===== config.mk =====
export PLATFORM = ihp-sg13g2
export DESIGN_NAME = router_src_framer
export DESIGN_NICKNAME = d
export VERILOG_FILES = /design/src/rtl/router_pkg.sv /design/src/rtl/router_src_buf.sv /design/src/rtl/router_src_framer.sv
export SDC_FILE = /design/constraint.sdc
export NUM_CORES = 1
export LEC_CHECK = 0
export BUFFER_PORTS_ARGS = -buffer_cell sg13g2_buf_2
export CAP_MARGIN = 20
export CORE_ASPECT_RATIO = 1.2
export CORE_UTILIZATION = 56
export CTS_BUF_LIST = sg13g2_buf_8 sg13g2_buf_16
export CTS_CLUSTER_SIZE = 5
export DETAILED_ROUTE_END_ITERATION = 7
export PLACE_DENSITY = 0.77
export SLEW_MARGIN = 0
export SYNTH_ARGS = -nofsm -noshare
export SYNTH_HDL_FRONTEND = slang
export SYNTH_SLANG_ARGS = --single-unit

===== constraint.sdc =====
create_clock -name clock -period 1.9 [get_ports clock]
set_input_delay 0.285 -clock clock [delete_from_list [all_inputs] [get_ports clock]]
set_output_delay 0.285 -clock clock [all_outputs]
set_load 0.05 [all_outputs]

===== src/rtl/router_pkg.sv =====
// rtl/router_pkg.sv - shared types and constants for the router source framer
package router_pkg;

  typedef enum logic [2:0] {
    S_IDLE,
    S_LOAD,
    S_REJECT,
    S_HEADER,
    S_PAYLOAD,
    S_PARITY,
    S_ERRCHK
  } state_t;

  typedef struct packed {
    logic [5:0] len;
    logic [1:0] addr;
  } hdr_t;

  localparam int         MAX_LEN      = 63;
  localparam logic [1:0] ILLEGAL_ADDR = 2'd3;

  // A request is forwarded only if it targets a real port and carries payload.
  function automatic logic is_legal(input logic [1:0] addr, input logic [5:0] len);
    return (addr != ILLEGAL_ADDR) && (len != 6'd0);
  endfunction

endpackage


===== src/rtl/router_src_buf.sv =====
// rtl/router_src_buf.sv - single-port payload buffer, synchronous write, registered read
module router_src_buf #(
  parameter int DATA_W = 8,
  parameter int AW     = 6,
  parameter int DEPTH  = 64
) (
  input  logic              clock,
  input  logic              we,
  input  logic [AW-1:0]     addr,
  input  logic [DATA_W-1:0] wdata,
  output logic [DATA_W-1:0] rdata
);

  logic [DATA_W-1:0] mem [DEPTH];

  // One shared address: written while loading, read (one byte ahead) while sending.
  always_ff @(posedge clock) begin
    if (we) mem[addr] <= wdata;
    rdata <= mem[addr];
  end

endmodule


===== src/rtl/router_src_framer.sv =====
// rtl/router_src_framer.sv - router source stage; optional ROUTER_SRC_PARITY_INJ_EN adds inject_err
module router_src_framer
  import router_pkg::*;
#(
  parameter int DATA_W   = 8,
  parameter int ADDR_W   = 2,
  parameter int LEN_W    = 6,
  parameter int ERR_WAIT = 3
) (
  input  logic              clock,
  input  logic              reset,
  input  logic              req_valid,
  output logic              req_ready,
  input  logic [ADDR_W-1:0] req_addr,
  input  logic [LEN_W-1:0]  req_len,
`ifdef ROUTER_SRC_PARITY_INJ_EN
  input  logic              inject_err,
`endif
  input  logic              pay_valid,
  output logic              pay_ready,
  input  logic [DATA_W-1:0] pay_data,
  output logic              pkt_valid,
  output logic [DATA_W-1:0] data_in,
  input  logic              busy,
  input  logic              error,
  output logic              done,
  output logic              done_err
);

  localparam int BUF_DEPTH = MAX_LEN + 1;

  state_t            state;
  logic [ADDR_W-1:0] addr_q;
  logic [LEN_W-1:0]  len_q;
  logic [LEN_W-1:0]  cnt;
  logic [LEN_W-1:0]  ptr;
  logic [DATA_W-1:0] parity_q;
  logic [DATA_W-1:0] parity_out;
  logic [DATA_W-1:0] rd_data;
  logic [3:0]        err_cnt;
  logic              err_sticky;
  logic              advance;
  logic [LEN_W-1:0]  rd_addr;
  logic [LEN_W-1:0]  buf_addr;
  logic              buf_we;
  hdr_t              hdr;

  assign hdr = '{len: len_q, addr: addr_q};

`ifdef ROUTER_SRC_PARITY_INJ_EN
  logic inj_q;
  assign parity_out = inj_q ? ~parity_q : parity_q;
`else
  assign parity_out = parity_q;
`endif

  // The router takes a byte on every non-busy cycle once the header is out,
  // so the read pointer steps ahead to keep rd_data one byte in front.
  assign advance  = !busy && (((state == S_HEADER) && pkt_valid) ||
                              ((state == S_PAYLOAD) && (ptr != len_q)));
  assign rd_addr  = advance ? ptr + LEN_W'(1) : ptr;
  assign buf_addr = (state == S_LOAD) ? cnt : rd_addr;
  assign buf_we   = (state == S_LOAD) && pay_valid && pay_ready;

  router_src_buf #(
    .DATA_W (DATA_W),
    .AW     (LEN_W),
    .DEPTH  (BUF_DEPTH)
  ) u_buf (
    .clock (clock),
    .we    (buf_we),
    .addr  (buf_addr),
    .wdata (pay_data),
    .rdata (rd_data)
  );

  // Packet FSM: request, load, header/payload/parity to the router, error window, status.
  always_ff @(posedge clock) begin
    if (reset) begin
      state      <= S_IDLE;
      req_ready  <= 1'b0;
      pay_ready  <= 1'b0;
      pkt_valid  <= 1'b0;
      data_in    <= '0;
      done       <= 1'b0;
      done_err   <= 1'b0;
      addr_q     <= '0;
      len_q      <= '0;
      cnt        <= '0;
      ptr        <= '0;
      parity_q   <= '0;
      err_cnt    <= '0;
      err_sticky <= 1'b0;
`ifdef ROUTER_SRC_PARITY_INJ_EN
      inj_q      <= 1'b0;
`endif
    end else begin
      done     <= 1'b0;
      done_err <= 1'b0;
      case (state)
        S_IDLE: begin
          if (req_valid && req_ready) begin
            req_ready <= 1'b0;
            addr_q    <= req_addr;
            len_q     <= req_len;
            cnt       <= '0;
            ptr       <= '0;
            // Seeding with the header folds it into the running parity.
            parity_q  <= DATA_W'({req_len, req_addr});
`ifdef ROUTER_SRC_PARITY_INJ_EN
            inj_q     <= inject_err;
`endif
            if (!is_legal(req_addr, req_len)) begin
              if (req_len == '0) begin
                done     <= 1'b1;
                done_err <= 1'b1;
              end else begin
                pay_ready <= 1'b1;
                state     <= S_REJECT;
              end
            end else begin
              pay_ready <= 1'b1;
              state     <= S_LOAD;
            end
          end else begin
            // Held low through the done cycle, so a new request waits one cycle.
            req_ready <= 1'b1;
          end
        end
        S_LOAD: begin
          if (pay_valid && pay_ready) begin
            parity_q <= parity_q ^ pay_data;
            cnt      <= cnt + LEN_W'(1);
            if (cnt == len_q - LEN_W'(1)) begin
              pay_ready <= 1'b0;
              state     <= S_HEADER;
            end
          end
        end
        S_REJECT: begin
          if (pay_valid && pay_ready) begin
            cnt <= cnt + LEN_W'(1);
            if (cnt == len_q - LEN_W'(1)) begin
              pay_ready <= 1'b0;
              done      <= 1'b1;
              done_err  <= 1'b1;
              state     <= S_IDLE;
            end
          end
        end
        S_HEADER: begin
          // First cycle only primes the buffer read of byte 0; the header goes out next.
          if (!pkt_valid) begin
            pkt_valid <= 1'b1;
            data_in   <= DATA_W'(hdr);
          end else if (!busy) begin
            data_in <= rd_data;
            ptr     <= ptr + LEN_W'(1);
            state   <= S_PAYLOAD;
          end
        end
        S_PAYLOAD: begin
          if (!busy) begin
            if (ptr == len_q) begin
              data_in   <= parity_out;
              pkt_valid <= 1'b0;
              state     <= S_PARITY;
            end else begin
              data_in <= rd_data;
              ptr     <= ptr + LEN_W'(1);
            end
          end
        end
        S_PARITY: begin
          if (!busy) begin
            data_in    <= '0;
            err_cnt    <= '0;
            err_sticky <= 1'b0;
            state      <= S_ERRCHK;
          end
        end
        S_ERRCHK: begin
          err_sticky <= err_sticky | error;
          err_cnt    <= err_cnt + 4'd1;
          if (err_cnt == 4'(ERR_WAIT - 1)) begin
            done     <= 1'b1;
            done_err <= err_sticky | error;
            state    <= S_IDLE;
          end
        end
        default: state <= S_IDLE;
      endcase
    end
  end

endmodule

## Word level (Yosys, flattened, before mapping)

Memory sizes are Yosys's and may differ from the RTL's. A register that Yosys moved wholly into a read port is not among the register bits.
Cells that the tools add are included.

- Register bits: 49
- Bits in writable memories: 512
- Input port bits: 22
- Memories kept: 1

- $add $sub $neg: 4
- Eq/ne operators: 27
- Muxes and demuxes: 58
- Bitwise operators: 2
- Reductions and logical operators: 29

Memory list:

| memory | words | width | read ports | clocked after Yosys merged registers in | wr ports | line | text |
|---|---|---|---|---|---|---|---|
| u_buf.mem | 64 | 8 | 1 | 1 | 1 | router_src_buf.sv:14 | `logic [DATA_W-1:0] mem [DEPTH];` |

Operator list:

| operator | number |
|---|---|
| 2-to-1 mux 8 bit | 7 |
| 2-to-1 mux 6 bit | 8 |
| 2-to-1 mux 3 bit | 13 |
| one-hot mux 8 bit (3 select lines) | 1 |
| one-hot mux 3 bit (7 select lines) | 1 |
| inequality test 2 bit (second input constant) | 10 |
| 2-to-1 mux 1 bit | 18 |
| one-hot mux 6 bit (3 select lines) | 1 |
| one-hot mux 8 bit (2 select lines) | 1 |
| adder 6 x 1 -> 6 bit (second input constant) | 2 |
| equality test 6 bit | 2 |
| one-hot mux 6 bit (2 select lines) | 1 |
| AND reduction 12 bit | 1 |
| inequality test 2 x 1 -> 1 bit (second input constant) | 5 |
| equality test 3 bit (second input constant) | 3 |
| AND reduction 3 bit | 3 |
| logical AND 1 bit | 8 |
| one-hot mux 4 bit (2 select lines) | 1 |
| nonzero test 2 bit | 4 |
| bitwise XOR 8 bit | 1 |
| equality test 3 x 2 -> 1 bit (second input constant) | 2 |
| zero test 6 bit | 1 |
| inequality test 3 bit (second input constant) | 2 |
| inequality test 6 bit | 1 |
| 18 further kinds | 23 |

## Logic depth before layout (Yosys ltp)

Gate-level depths: netlist (run 1).

- Depth after elaboration: 6
- Depth in mapped cells: 19
- Gate-level depth less buffers: 10

## Hierarchy

Synthesis (run 1) repeated with hierarchy kept, for this count alone.

- Cells, all modules: 2312
- Area total of the unflattened synthesis: 51802.6 um^2

By module, submodules not included:

| module | times used | cells each | area each (um^2) |
|---|---|---|---|
| router_src_buf | 1 | 1880 | 45574.3 |
| router_src_framer | 1 | 432 | 6228.3 |

## Least setup slack after synthesis (run 1)

OpenSTA, ideal clock, no wires.

- Path kind: register to register
- Start point: register pkt_valid
- End point: register u_buf.rdata[5] (read register of u_buf.mem)
- Setup time: 0.132 ns
- Data arrival time: 1.950 ns
- Required time: 1.768 ns
- Path slack: -0.182 ns
- Stages on the path, launching flop included: 18
- Buffers on the path: 7
- Period minus slack after synthesis: 2.082 ns
- Path through: dfrbpq_1 -> buf_2 -> nor2b_1 -> a22oi_1 -> buf_4 -> or2_1 -> buf_4 -> a21o_1 -> buf_2 -> or2_1 -> buf_4 -> buf_16 -> buf_16 -> mux2_1 -> a22oi_1 -> nand3_1 -> a221oi_1 -> nand4_1

- Longest elaborated chain between the ends: 5

RTL lines:

| element | line | text |
|---|---|---|
| start, declared | router_src_framer.sv:22 | `output logic pkt_valid,` |
| start signal, assigned | router_src_framer.sv:83 | `pkt_valid <= 1'b0;` |
| start signal, assigned | router_src_framer.sv:154 | `pkt_valid <= 1'b1;` |
| start signal, assigned | router_src_framer.sv:166 | `pkt_valid <= 1'b0;` |
| logical AND 1 bit | router_src_framer.sv:59 | `assign advance = !busy && (((state == S_HEADER) && pkt_valid) \|\|` |
| logical OR 1 bit | router_src_framer.sv:59 |  |
| logical AND 1 bit | router_src_framer.sv:59 |  |
| 2-to-1 mux 6 bit | router_src_framer.sv:61 | `assign rd_addr = advance ? ptr + LEN_W'(1) : ptr;` |
| 2-to-1 mux 6 bit | router_src_framer.sv:62 | `assign buf_addr = (state == S_LOAD) ? cnt : rd_addr;` |
| end, declared | router_src_buf.sv:11 | `output logic [DATA_W-1:0] rdata` |

Every way passes these cells.
A chain may end at the register's enable or synchronous reset.

## Worst setup path after layout (run 1)

- Start point: register len_q[4]
- End point: register u_buf.rdata[7] (read register of u_buf.mem)

- Longest elaborated chain between the ends: 6

RTL lines:

| element | line | text |
|---|---|---|
| start, declared | router_src_framer.sv:34 | `logic [LEN_W-1:0] len_q;` |
| start signal, assigned | router_src_framer.sv:105 | `len_q <= req_len;` |
| inequality test 6 bit | router_src_framer.sv:60 | `((state == S_PAYLOAD) && (ptr != len_q)));` |
| logical AND 1 bit | router_src_framer.sv:60 |  |
| logical OR 1 bit | router_src_framer.sv:59 |  |
| logical AND 1 bit | router_src_framer.sv:59 |  |
| 2-to-1 mux 6 bit | router_src_framer.sv:61 |  |
| 2-to-1 mux 6 bit | router_src_framer.sv:62 |  |

Every way passes these cells.

==> key figures, run 1 <==
Setup path
  • WS Path Type: flop to flop
  • Setup crit end kind: flop
  • Register-to-Register Path Depth: 14
  • R2r setup slk: -0.59 ns
  • CP max FO: 8
  • Reg2reg start: len_q[4]
  • Setup crit start kind: flop
  • CP Data Arrival Time: between 2 and 3 ns
  • CP required: 2.11 ns
  • Reg-to-Reg End: u_buf.rdata[7]

Route
  • Post-Route WL: ~120000 µm
  • Post-DRT Antenna Nets: 0
  • WL/cell: about 36 µm
  • Routed via count: between 20000 and 25000
  • Via density: 6.66
  • DRC Markers: 0
  • Initial DRC Count: roughly 2100
  • DRT Pass-1 Iters: 5

Logic synthesis
  • Synth top area cells: dfrbpq_1, mux2_1, a22oi_1, buf_8, buf_4
  • Post-synth top area cell: dfrbpq_1
  • Netlist cell types: roughly 40
  • Cell Area, Synth: approximately 51000 µm²
  • Mapped Avg Cell Area: approximately 22 µm²
  • Yosys warns: 1
  • Mapped Cells: roughly 2400
  • Synth top area share: between 50% and 60%
  • Post-synthesis register bit count: approximately 570
  • Post-synthesis sequential area ratio: roughly 54%

Placement
  • Post-DP HPWL: about 86000 µm
  • Number of port buffers: 34
  • Placed cell count: ~3200
  • Post-Place Worst Slack: -0.560 ns
  • Gpl congestion: about 0.5

Status
  • Status: finished with violations
  • Failing checks: fanout limit, setup timing

STA
  • Fin crit period: 2.49 ns
  • Max-fanout violation count: 1
  • Worst rel slew slack: between 80% and 90%
  • Final setup violation count: approximately 520
  • Actual slew at the worst max-slew pin: 0.464 ns
  • RSZ-0062 raised after global routing: yes
  • Period Utilization, post-route: 131%
  • Worst setup margin: -0.586 ns
  • Hold slack final: approximately 0.097 ns
  • Final Max Tran Viols: 0
  • Clk_skew: 0.0109 ns
  • Max Fclk: 402 MHz
  • Hold Vio Cnt, Final: 0

Clock tree
  • CTS tree: done
  • Worst skew pair latency: around 0.39 ns
  • H-tree depth: 5
  • Clk slew on worst S/H paths: approximately 0.02 ns
  • CTS max path bufs: 4
  • Clock sinks: about 570
  • Root Driver: buf_16
  • CTS Buf Count: about 160

Min path
  • Worst hold stages: 3
  • Worst min-delay path category: input port to flop
  • Hold wc startpoint: req_addr[0]
  • Worst Hold End: addr_q[0]

Global route
  • Largest net degree at the start of global routing: 17
  • GRT Total Usage: between 10% and 20%
  • Final global-route overflow total: 0
  • First-pass GRT wire length: between 150000 and 200000 µm
  • Number of global-route vias before repair: between 20000 and 25000
  • Initial antenna violation count: 0

Floorplan
  • Initial Utilization: about 57%
  • Die area: between 100000 and 150000 µm²
  • Chip height: approximately 370 µm
  • # Taps: 0
  • Num rows: slightly below 90
  • # IOs: 35
  • Core area: 90800 µm²
  • Chip Width: between 300 and 400 µm

Pwr
  • Leak Pwr: ~2100 nW
  • VDD IR max: 6.94 mV
  • Power density cells: roughly 570 nW/µm²
  • Final Power: between 0.03 and 0.04 W

Final layout
  • # diodes: 0
  • # nets final: roughly 3400
  • Area growth from synthesis to layout: 31.6%
  • Non-filler cells, final: around 3400
  • Layout cell share with drive strength beyond 1: between 10% and 20%

Run
  • Max Cap Viol: 0
cells by family (layout without fill, tap and decap cells):
group | after synthesis | after routing | synth area share, %
AOI/OAI and AO/OA | 374 | 374 | 7.97
xor gates and xnor gates | 16 | 16 | 0.453
buffers and inverters | 316 | 834 | 7.70
DFF | 569 | 569 | 54.3
muxes | 593 | 593 | 21.0
and+or+nand+nor | 487 | 487 | 8.55
other | 1 | 569 | 0.0141
layer usage:
layer | wire length (µm) | track usage, % | up-vias | part of all wire, %
Metal5 | 105 | 0.0478 | - | 0.084
Metal2 | 64800 | 36.6 | 11100 | 52
Metal4 | 10700 | 1.97 | 16 | 8.6
Metal1 | - | - | 10500 | -
Metal3 | 48700 | 19.4 | 1330 | 39
metrics by stage:
step                      cell area, µm²  setup TNS (ns)  utilization [%]
after floorplan                    55600          -15.80                -
after global placement             58200         -151.49             64.2
after detailed placement           58200         -160.83             64.2
after CTS                          67200         -178.21             74.0
after global routing               67500         -237.38             74.4
final                              67500         -192.20             74.4
layout make-up:
class                      instances  area [µm²]
clock buffer                     177        8030
clock inverter                     3        16.3
fill                            3191       23200
inverter                          25         151
multi-input combinational       1470       19700
sequential                       569       27900
tie                              569        4130
timing repair buffer             629        7670
sequential cells by signal, summed over array words and instances (netlist names):
| register | count |
|---|---|
| ptr | 6 |
| req_ready | 1 |
| data_in | 8 |
| done | 1 |
| pkt_valid | 1 |
| parity_out | 8 |
| u_buf.mem | 512 |
| addr_q | 2 |
| cnt | 6 |
| len_q | 6 |
| err_sticky | 1 |
| err_cnt | 4 |
| state | 3 |
| u_buf.rdata | 8 |
| done_err | 1 |
| pay_ready | 1 |
layout by cell type, fill, tap and decap left out, types with 7 or more instances in the layout:
cell      instances
a21o_1           18
a21oi_1          59
a21oi_2          11
a221oi_1         58
a22oi_1         163
and2_1           21
and2_2           10
and3_1           14
buf_1           312
buf_16          188
buf_2           112
buf_4            76
buf_8           118
dfrbpq_1        562
dfrbpq_2          7
inv_1            26
mux2_1          592
nand2_1         129
nand2_2          21
nand2b_1         19
nand3_1          72
nand3b_1          7
nand4_1          28
nor2_1           52
nor2_2           38
nor2b_1          10
nor3_1           14
nor4_1            9
o21ai_1          61
or2_1            19
tiehi           569
xnor2_1          14
synthesized netlist by cell type, drive strengths merged:
| cell type | number |
|---|---|
| mux2 | 593 |
| dfrbpq | 569 |
| buf | 291 |
| a22oi | 163 |
| nand2 | 150 |
| nor2 | 90 |
| nand3 | 72 |
| a21oi | 70 |
| o21ai | 61 |
| a221oi | 58 |
| and2 | 31 |
| nand4 | 28 |
| inv | 25 |
| a21o | 22 |
| or2 | 21 |
| nand2b | 19 |
| nor3 | 18 |
| and3 | 16 |
| xnor2 | 14 |
| nor4 | 13 |
| nor2b | 10 |
| nand3b | 7 |
| and4 | 4 |
| or3 | 4 |
| or4 | 4 |
| xor2 | 2 |
| tiehi | 1 |
critical path: stages (launching register included):
cell	delay, ns
dfrbpq_2	0.19
xnor2_1	0.10
nand4_1	0.21
buf_1	0.14
or3_1	0.19
mux2_1	0.17
or2_2	0.21
buf_4	0.12
buf_8	0.10
buf_8	0.10
a22oi_1	0.08
nand3_1	0.10
buf_4	0.11
a221oi_1	0.26
nand4_1	0.22
worst max-delay path by stage:
stage,end,from
floorplan,u_buf.mem[10][0],len_q[4]
global placement,u_buf.rdata[7],ptr[0]
detailed placement,u_buf.rdata[7],ptr[3]
CTS,u_buf.rdata[7],len_q[2]
global route,u_buf.rdata[0],ptr[4]
finish,u_buf.rdata[7],len_q[4]
what timing repair did:
action,CTS,global route
endpoints found under the setup margin,522,529
setup buffers,38,16
resized for setup,107,41
pin swaps,63,45
hold buffers,0,0
report_power, final:
part,internal [W],switching (W)
combinational,0.00128,0.00192
clock,0.0135,0.00500
sequential,0.0167,0.000186
Note: power is estimated with default switching activity, not from simulation.
==> inputs of run 2 (changes only) <==
--- a/config.mk
+++ b/config.mk
@@ -6,13 +6,13 @@
 export NUM_CORES = 1
 export LEC_CHECK = 0
 export BUFFER_PORTS_ARGS = -buffer_cell sg13g2_buf_2
-export CAP_MARGIN = 20
+export CAP_MARGIN = 40
 export CORE_ASPECT_RATIO = 1.2
-export CORE_UTILIZATION = 56
+export CORE_UTILIZATION = 60
 export CTS_BUF_LIST = sg13g2_buf_8 sg13g2_buf_16
 export CTS_CLUSTER_SIZE = 5
 export DETAILED_ROUTE_END_ITERATION = 7
-export PLACE_DENSITY = 0.77
+export PLACE_DENSITY = 0.79
 export SLEW_MARGIN = 0
 export SYNTH_ARGS = -nofsm -noshare
 export SYNTH_HDL_FRONTEND = slang
==> constraint.sdc (replaced) <==
create_clock -name clock -period 2.7 [get_ports clock]
set_input_delay 0.405 -clock clock [delete_from_list [all_inputs] [get_ports clock]]
set_output_delay 0.405 -clock clock [all_outputs]
set_load 0.05 [all_outputs]
==> run 2 against run 1 <==
The run ends with fanout limit unresolved. Sequential power down 30%. Maximum frequency down 6.5%. Largest power group unchanged. Flip-flop and latch count unchanged. Setup slack better by 0.63 ns. Critical endpoint is now u_buf.rdata[1]. Hold slack better by 0.11 ns. Clock-buffer cell count unchanged. Wire length down 6.6%. Design area down 6.2%. Power down 31%. Clock power down 30%.
==> key figures, run 2 (synthesis gave the netlist of run 1 again) <==
Status
  • Status: finished with violations
  • Failing checks: fanout limit

Setup path
  • CP Data Arrival Time: 2.89 ns (+0.19 ns)
  • Setup crit start kind: flop
  • CP delay by family, top: simple AND/OR/NAND/NOR gates
  • CP bufs+invs: 6 (+1)
  • Max incr delay on CP: 0.33 ns (+0.07 ns)
  • CP required: 2.93 ns (+0.82 ns)
  • CP max FO: 8 (unchanged)
  • Setup crit end kind: flop
  • CP max stage cell: nand3_1
  • WS Path Type: flop to flop
  • Worst path cell trace: buf_8, nand3b_1, nor2_2, buf_2, nor3_2, buf_1, buf_2, nor3_2, xnor2_1, a21o_2, buf_4, and2_1, buf_1, nand3_1, nand4_1

Run
  • Max Cap Viol: 0 (unchanged)

Floorplan
  • Core area: 84600 µm² (-6.8%)
  • Chip Width: 302 µm (-3.0%)
  • # IOs: 35 (unchanged)
  • Num rows: 84 (-3.4%)
  • # Taps: 0 (unchanged)
  • Chip height: 355 µm (-3.1%)
  • Initial Utilization: 60.7% (+4.1 points)
  • Die area: 107000 µm² (-6.0%)

Route
  • Post-DRT Antenna Nets: 0 (unchanged)
  • Initial DRC Count: 1775 (-15%)
  • DRC Markers: 0 (unchanged)
  • WL/cell: 36.3 µm (+0.57%)
  • Post-Route WL: 116000 µm (-6.6%)
  • Routed via count: 21700 (-5.6%)
  • Via density: 6.77 (+1.6%)
  • DRT Pass-1 Iters: 5 (unchanged)

Clock tree
  • Clk slew on worst S/H paths: 0.02 ns (about the same)
  • CTS tree: done
  • Root Driver: buf_16
  • CTS Buf Count: 163 (unchanged)
  • CTS max path bufs: 4 (unchanged)
  • Worst skew pair latency: 0.39 ns (about the same)
  • Clock sinks: 569 (unchanged)
  • H-tree depth: 5 (unchanged)

Final layout
  • # fillers: 3054 (-4.3%)
  • Non-filler cells, final: 3198 (-7.1%)
  • Util after Layout: 74.8% (+0.44 points)
  • Layout cell share with drive strength beyond 1: 12.6% (-4.9 points)
  • Reg with most FFs: u_buf.mem
  • Most frequent standard cell in the layout excluding fill and tap cells: mux2_1
  • Commonest non-fill, non-tap cells in the layout: mux2_1, tiehi, dfrbpq_1, buf_1, buf_16
  • # nets final: 3207 (-7.0%)
  • Area growth from synthesis to layout: 23.4%
  • # diodes: 0 (unchanged)
  • Largest register FFs: 512 (unchanged)

Placement
  • Post-DP HPWL: 81200 µm (-5.3%)
  • Placed cell count: 2987 (-7.0%)
  • Gpl congestion: 0.515 (+3.4%)
  • Post-Place Worst Slack: -0.255 ns (+0.305 ns)
  • Number of port buffers: 34 (unchanged)

STA
  • Worst setup margin: 0.0422 ns (+0.628 ns)
  • Hold Vio Cnt, Final: 0 (unchanged)
  • RSZ-0062 raised after global routing: yes
  • Clk_skew: 0.0129 ns (+0.00196 ns)
  • Final setup violation count: 0 (-100%)
  • Period Utilization, post-route: 98.4% (-32 points)
  • Worst rel slew slack: 78.8% (-2.7 points)
  • Final TNS setup: 0 ns (+192.20 ns)
  • Max-fanout violation count: 1 (unchanged)
  • Max Fclk: 376 MHz (-6.5%)
  • Actual slew at the worst max-slew pin: 0.532 ns (+0.0684 ns)
  • Fin crit period: 2.66 ns (+0.172 ns)
  • Hold slack final: 0.210 ns (+0.113 ns)
  • Final Max Tran Viols: 0 (unchanged)

Global route
  • Final global-route overflow total: 0 (unchanged)
  • First-pass GRT wire length: 170000 µm (-7.1%)
  • GRT Total Usage: 13.8% (-0.19 points)
  • Largest net degree at the start of global routing: 17 (unchanged)
  • Number of global-route vias before repair: 21400 (-6.7%)
  • Initial antenna violation count: 0 (unchanged)

Min path
  • Worst min-delay path category: input port to flop

Pwr
  • Power density cells: 421 nW/µm² (-26%)
  • VDD IR max: 12.4 mV (+78%)
  • Leak Pwr: 1910 nW (-11%)
## run 2: cell count changes in the layout (fill, tap and decap cells not counted), sizes merged
| cell | previous run | this run |
|---|---|---|
| inv | 28 | 26 |
| buf | 806 | 564 |
## run 2: worst paths after layout
kind / start / endpoint / slack [ns] / cells past startpoint
max: state[0] / u_buf.rdata[1] / 0.04 / 15
min: req_len[2] / len_q[2] / 0.21 / 3
min reg2reg: u_buf.rdata[3] / data_in[3] / 0.30 / 2
max reg2reg: state[0] / u_buf.rdata[1] / 0.04 / 15
## run 2: power breakdown
part	internal, W	switching (W)
combinational	0.000586	0.00118
sequential	0.0117	0.000121
clock	0.00951	0.00351
## run 2: per-layer routing
layer | part of all wire [%] | wire length, µm | GRT usage (%)
Metal5 | 0.15 | 178 | 0.0291
Metal4 | 7.7 | 9000 | 1.08
Metal3 | 40 | 46900 | 20.3
Metal2 | 52 | 60100 | 35.1
## run 2: repair_timing
action,CTS,global route
hold buffers,0,0
setup buffers,3,31
setup endpoints to repair,7,21
pin swaps,7,37
gates resized for setup,12,43
## run 2: final cells by class
| class | instances | area (µm²) | area share (%) |
|---|---|---|---|
| inverter | 25 | 151 | 0.238 |
| clock inverter | 1 | 5.44 | 0.00860 |
| clock buffer | 177 | 8030 | 12.7 |
| tie | 569 | 4130 | 6.52 |
| multi-input combinational | 1470 | 19500 | 30.8 |
| sequential | 569 | 27900 | 44.0 |
| timing repair buffer | 387 | 3580 | 5.66 |
## run 2: tightest hold or removal path, cell delays in order
cell and delay, ns:
buf_2 0.07, nand2_1 0.03, a21oi_1 0.05
## run 2: stage by stage
step,power [W],instance area (µm²)
after detailed placement,0.0135,54800
after global routing,0.0271,63300
after floorplan,0.0130,55400
after CTS,0.0264,62900
after global placement,0.0135,54800
final,0.0266,63300
==> inputs of run 3 (changes only) <==
--- a/config.mk
+++ b/config.mk
@@ -8,6 +8,7 @@
 export BUFFER_PORTS_ARGS = -buffer_cell sg13g2_buf_2
 export CAP_MARGIN = 40
 export CORE_ASPECT_RATIO = 1.2
+export CORE_MARGIN = 24
 export CORE_UTILIZATION = 60
 export CTS_BUF_LIST = sg13g2_buf_8 sg13g2_buf_16
 export CTS_CLUSTER_SIZE = 5
==> run 3 against run 2 <==
The run still ends with fanout limit unresolved. Sequential share of layout area up 0.36 points. Clock skew down 0.0036 ns. Flip-flop and latch count unchanged. Setup slack better by 0.029 ns. Register-to-register slack better by 0.03 ns. Wire length down 2.6%. Critical path depth down 1. Sequential power about the same. Clock power about the same. Maximum frequency up 1.1%. Hold slack worse by 0.042 ns. Critical path type unchanged.
==> key figures, run 3 (synthesis gave the netlist of run 1 again) <==
Status
  • Status: finished with violations
  • Failing checks: fanout limit

Pwr
  • Sequential share of power: 44.8% (+0.3 points)
  • Leak Pwr: 1930 nW (+1.3%)
  • VDD IR max: 10.7 mV (-13%)
  • Psw: 0.00469 W (-2.4%)
  • Sw frac: 17.7% (-0.31 points)
  • Combinational cell fraction of total power: 6.2% (-0.4 points)
  • Power density cells: 422 nW/µm² (+0.16%)
  • Clock Power Share: 49.0% (+0.2 points)
  • Final Power: 0.0265 W (-0.69%)
  • Internal power: 0.0218 W (-0.31%)

Clock tree
  • Worst skew pair latency: 0.39 ns (about the same)
  • CTS max path bufs: 4 (unchanged)
  • CTS Buf Count: 163 (unchanged)
  • CTS tree: done
  • Root Driver: buf_16
  • H-tree depth: 5 (unchanged)
  • Clk slew on worst S/H paths: 0.02 ns (about the same)
  • Clock sinks: 569 (unchanged)
  • Post-CTS Hold Fix Bufs: 0 (unchanged)

Floorplan
  • Chip Width: 315 µm (+4.3%)
  • Initial Utilization: 60.5% (-0.11 points)
  • # IOs: 35 (unchanged)
  • Chip height: 368 µm (+3.7%)
  • # Taps: 0 (unchanged)
  • Die area: 116000 µm² (+8.1%)
  • Core area: 84700 µm² (+0.18%)
  • Num rows: 84 (unchanged)

STA
  • RSZ-0062 raised after global routing: yes
  • Clk_skew: 0.00924 ns (-0.00361 ns)
  • Final TNS setup: 0 ns (unchanged)
  • Max-fanout violation count: 1 (unchanged)
  • Fin crit period: 2.63 ns (-0.0287 ns)
  • Hold Vio Cnt, Final: 0 (unchanged)
  • Period Utilization, post-route: 97.4% (-1.1 points)
  • Hold slack final: 0.168 ns (-0.0418 ns)
  • Final setup violation count: 0 (unchanged)
  • Final Max Tran Viols: 0 (unchanged)
  • Max Fclk: 380 MHz (+1.1%)
  • Actual slew at the worst max-slew pin: 0.544 ns (+0.0120 ns)
  • Worst rel slew slack: 78.3% (-0.48 points)

Min path
  • Worst min-delay path category: input port to flop
  • Hold wc startpoint: reset
  • Worst hold stages: 2 (-1)
  • Worst Hold End: req_ready

Global route
  • Largest net degree at the start of global routing: 17 (unchanged)
  • First-pass GRT wire length: 168000 µm (-1.1%)
  • Initial antenna violation count: 1 (+1)
  • Number of global-route vias before repair: 21500 (+0.30%)
  • GRT Total Usage: 12.5% (-1.3 points)
  • Final global-route overflow total: 0 (unchanged)

Setup path
  • CP required: 2.93 ns (about the same)
  • Setup crit end kind: flop
  • WS Path Type: flop to flop
  • CP max stage cell: dfrbpq_1
  • Most numerous cell on the critical path: buf_2
  • CP delay by family, top: simple AND/OR/NAND/NOR gates
  • Reg-to-Reg End: u_buf.rdata[1]
  • CP bufs+invs: 4 (-2)
  • CP Data Arrival Time: 2.86 ns (-0.03 ns)
  • Max incr delay on CP: 0.27 ns (-0.06 ns)
  • CP max FO: 8 (unchanged)
  • Worst path cell trace: and2_1, a22oi_1, or2_2, a21o_1, or2_1, buf_8, buf_2, buf_2, buf_1, nand3_1, and3_1, a21oi_1, a221oi_1, nand4_1
  • Register-to-Register Path Depth: 14 (-1)
  • Reg2reg start: state[0]
  • Setup crit start kind: flop
  • R2r setup slk: 0.07 ns (+0.03 ns)

Final layout
  • Most frequent standard cell in the layout excluding fill and tap cells: mux2_1
  • Layout cell share with drive strength beyond 1: 11.1% (-1.5 points)
  • # diodes: 0 (unchanged)
  • Area growth from synthesis to layout: 22.4%
  • # nets final: 3185 (-0.69%)
  • Largest register FFs: 512 (unchanged)
  • Commonest non-fill, non-tap cells in the layout: mux2_1, tiehi, dfrbpq_1, buf_1, buf_16
  • Reg with most FFs: u_buf.mem
  • Non-filler cells, final: 3176 (-0.69%)

Placement
  • Gpl congestion: 0.472 (-8.4%)
  • Placed cell count: 2990 (+0.10%)
  • Post-DP HPWL: 79900 µm (-1.6%)
  • Number of port buffers: 34 (unchanged)

Route
  • DRT Pass-1 Iters: 5 (unchanged)
  • Initial DRC Count: 1639 (-7.7%)
  • Post-Route WL: 113000 µm (-2.6%)
  • Routed via count: 21200 (-2.1%)
  • WL/cell: 35.6 µm (-2.0%)
  • Post-DRT Antenna Nets: 0 (unchanged)
  • DRC Markers: 0 (unchanged)
  • Via density: 6.68 (-1.4%)

Run
  • Max Cap Viol: 0 (unchanged)
## run 3: cell types whose count changed in the layout (fill, tap and decap cells not counted), moves of 2 or more
cell	previous run	this run
a21oi_1	64	66
a21oi_2	6	4
and2_1	27	29
and2_2	4	2
buf_1	232	247
buf_2	107	94
buf_4	25	14
buf_8	22	10
dfrbpq_1	562	568
dfrbpq_2	7	1
## run 3: repair_timing
item                                    CTS  global route
endpoints found under the setup margin    2            81
pin swaps                                 1            12
setup buffers                             0             8
resized for setup                         2            22
## run 3: worst max-delay path by stage
stage	from	cells past startpoint	to
4_1_cts	ptr[4]	14	u_buf.rdata[1]
6_report	state[0]	14	u_buf.rdata[1]
3_3_place_gp	busy	13	u_buf.rdata[1]
3_5_place_dp	busy	13	u_buf.rdata[1]
5_1_grt	ptr[3]	14	u_buf.rdata[1]
2_1_floorplan	busy	15	u_buf.mem[11][0]
## run 3: per-stage QoR
step           worst slack (ns)  utilization (%)  cell area, µm²
2_1_floorplan             0.591                -           55400
3_3_place_gp            -0.0874             64.4           54600
3_5_place_dp             -0.117             64.4           54600
4_1_cts                 0.00548             73.9           62600
5_1_grt                 -0.0338             74.1           62800
6_report                 0.0709             74.1           62800
## run 3: area by class of cell
type | count | area (µm²)
Sequential cell | 569 | 27900
Fill cell | 3141 | 22000
Multi-Input combinational cell | 1470 | 19500
Clock buffer | 177 | 8030
Tie cell | 569 | 4130
Timing Repair Buffer | 365 | 3080
Inverter | 25 | 151
Clock inverter | 1 | 5.44
## run 3: worst register-to-register path, stage delays in order (launching register included)
cell and delay [ns]:
dfrbpq_1 0.27, and2_1 0.17, a22oi_1 0.16, or2_2 0.24, a21o_1 0.17, or2_1 0.14, buf_8 0.10, buf_2 0.12
buf_2 0.16, buf_1 0.15, nand3_1 0.09, and3_1 0.14, a21oi_1 0.14, a221oi_1 0.24, nand4_1 0.19
## run 3: per-layer routing
| metal | global-route usage [%] | routed length [µm] |
|---|---|---|
| Metal5 | 0.0266 | 127 |
| Metal4 | 0.575 | 7160 |
| Metal3 | 18.7 | 46700 |
| Metal2 | 32.1 | 59200 |
## run 3: power groups by stage
stage | combinational [W] | clock (W) | sequential, W
2_1_floorplan | 0.00112 | 0 | 0.0119
6_report | 0.00163 | 0.0130 | 0.0119
3_3_place_gp | 0.00148 | 0 | 0.0119
3_5_place_dp | 0.00150 | 0 | 0.0119
4_1_cts | 0.00152 | 0.0129 | 0.0119
5_1_grt | 0.00175 | 0.0133 | 0.0119
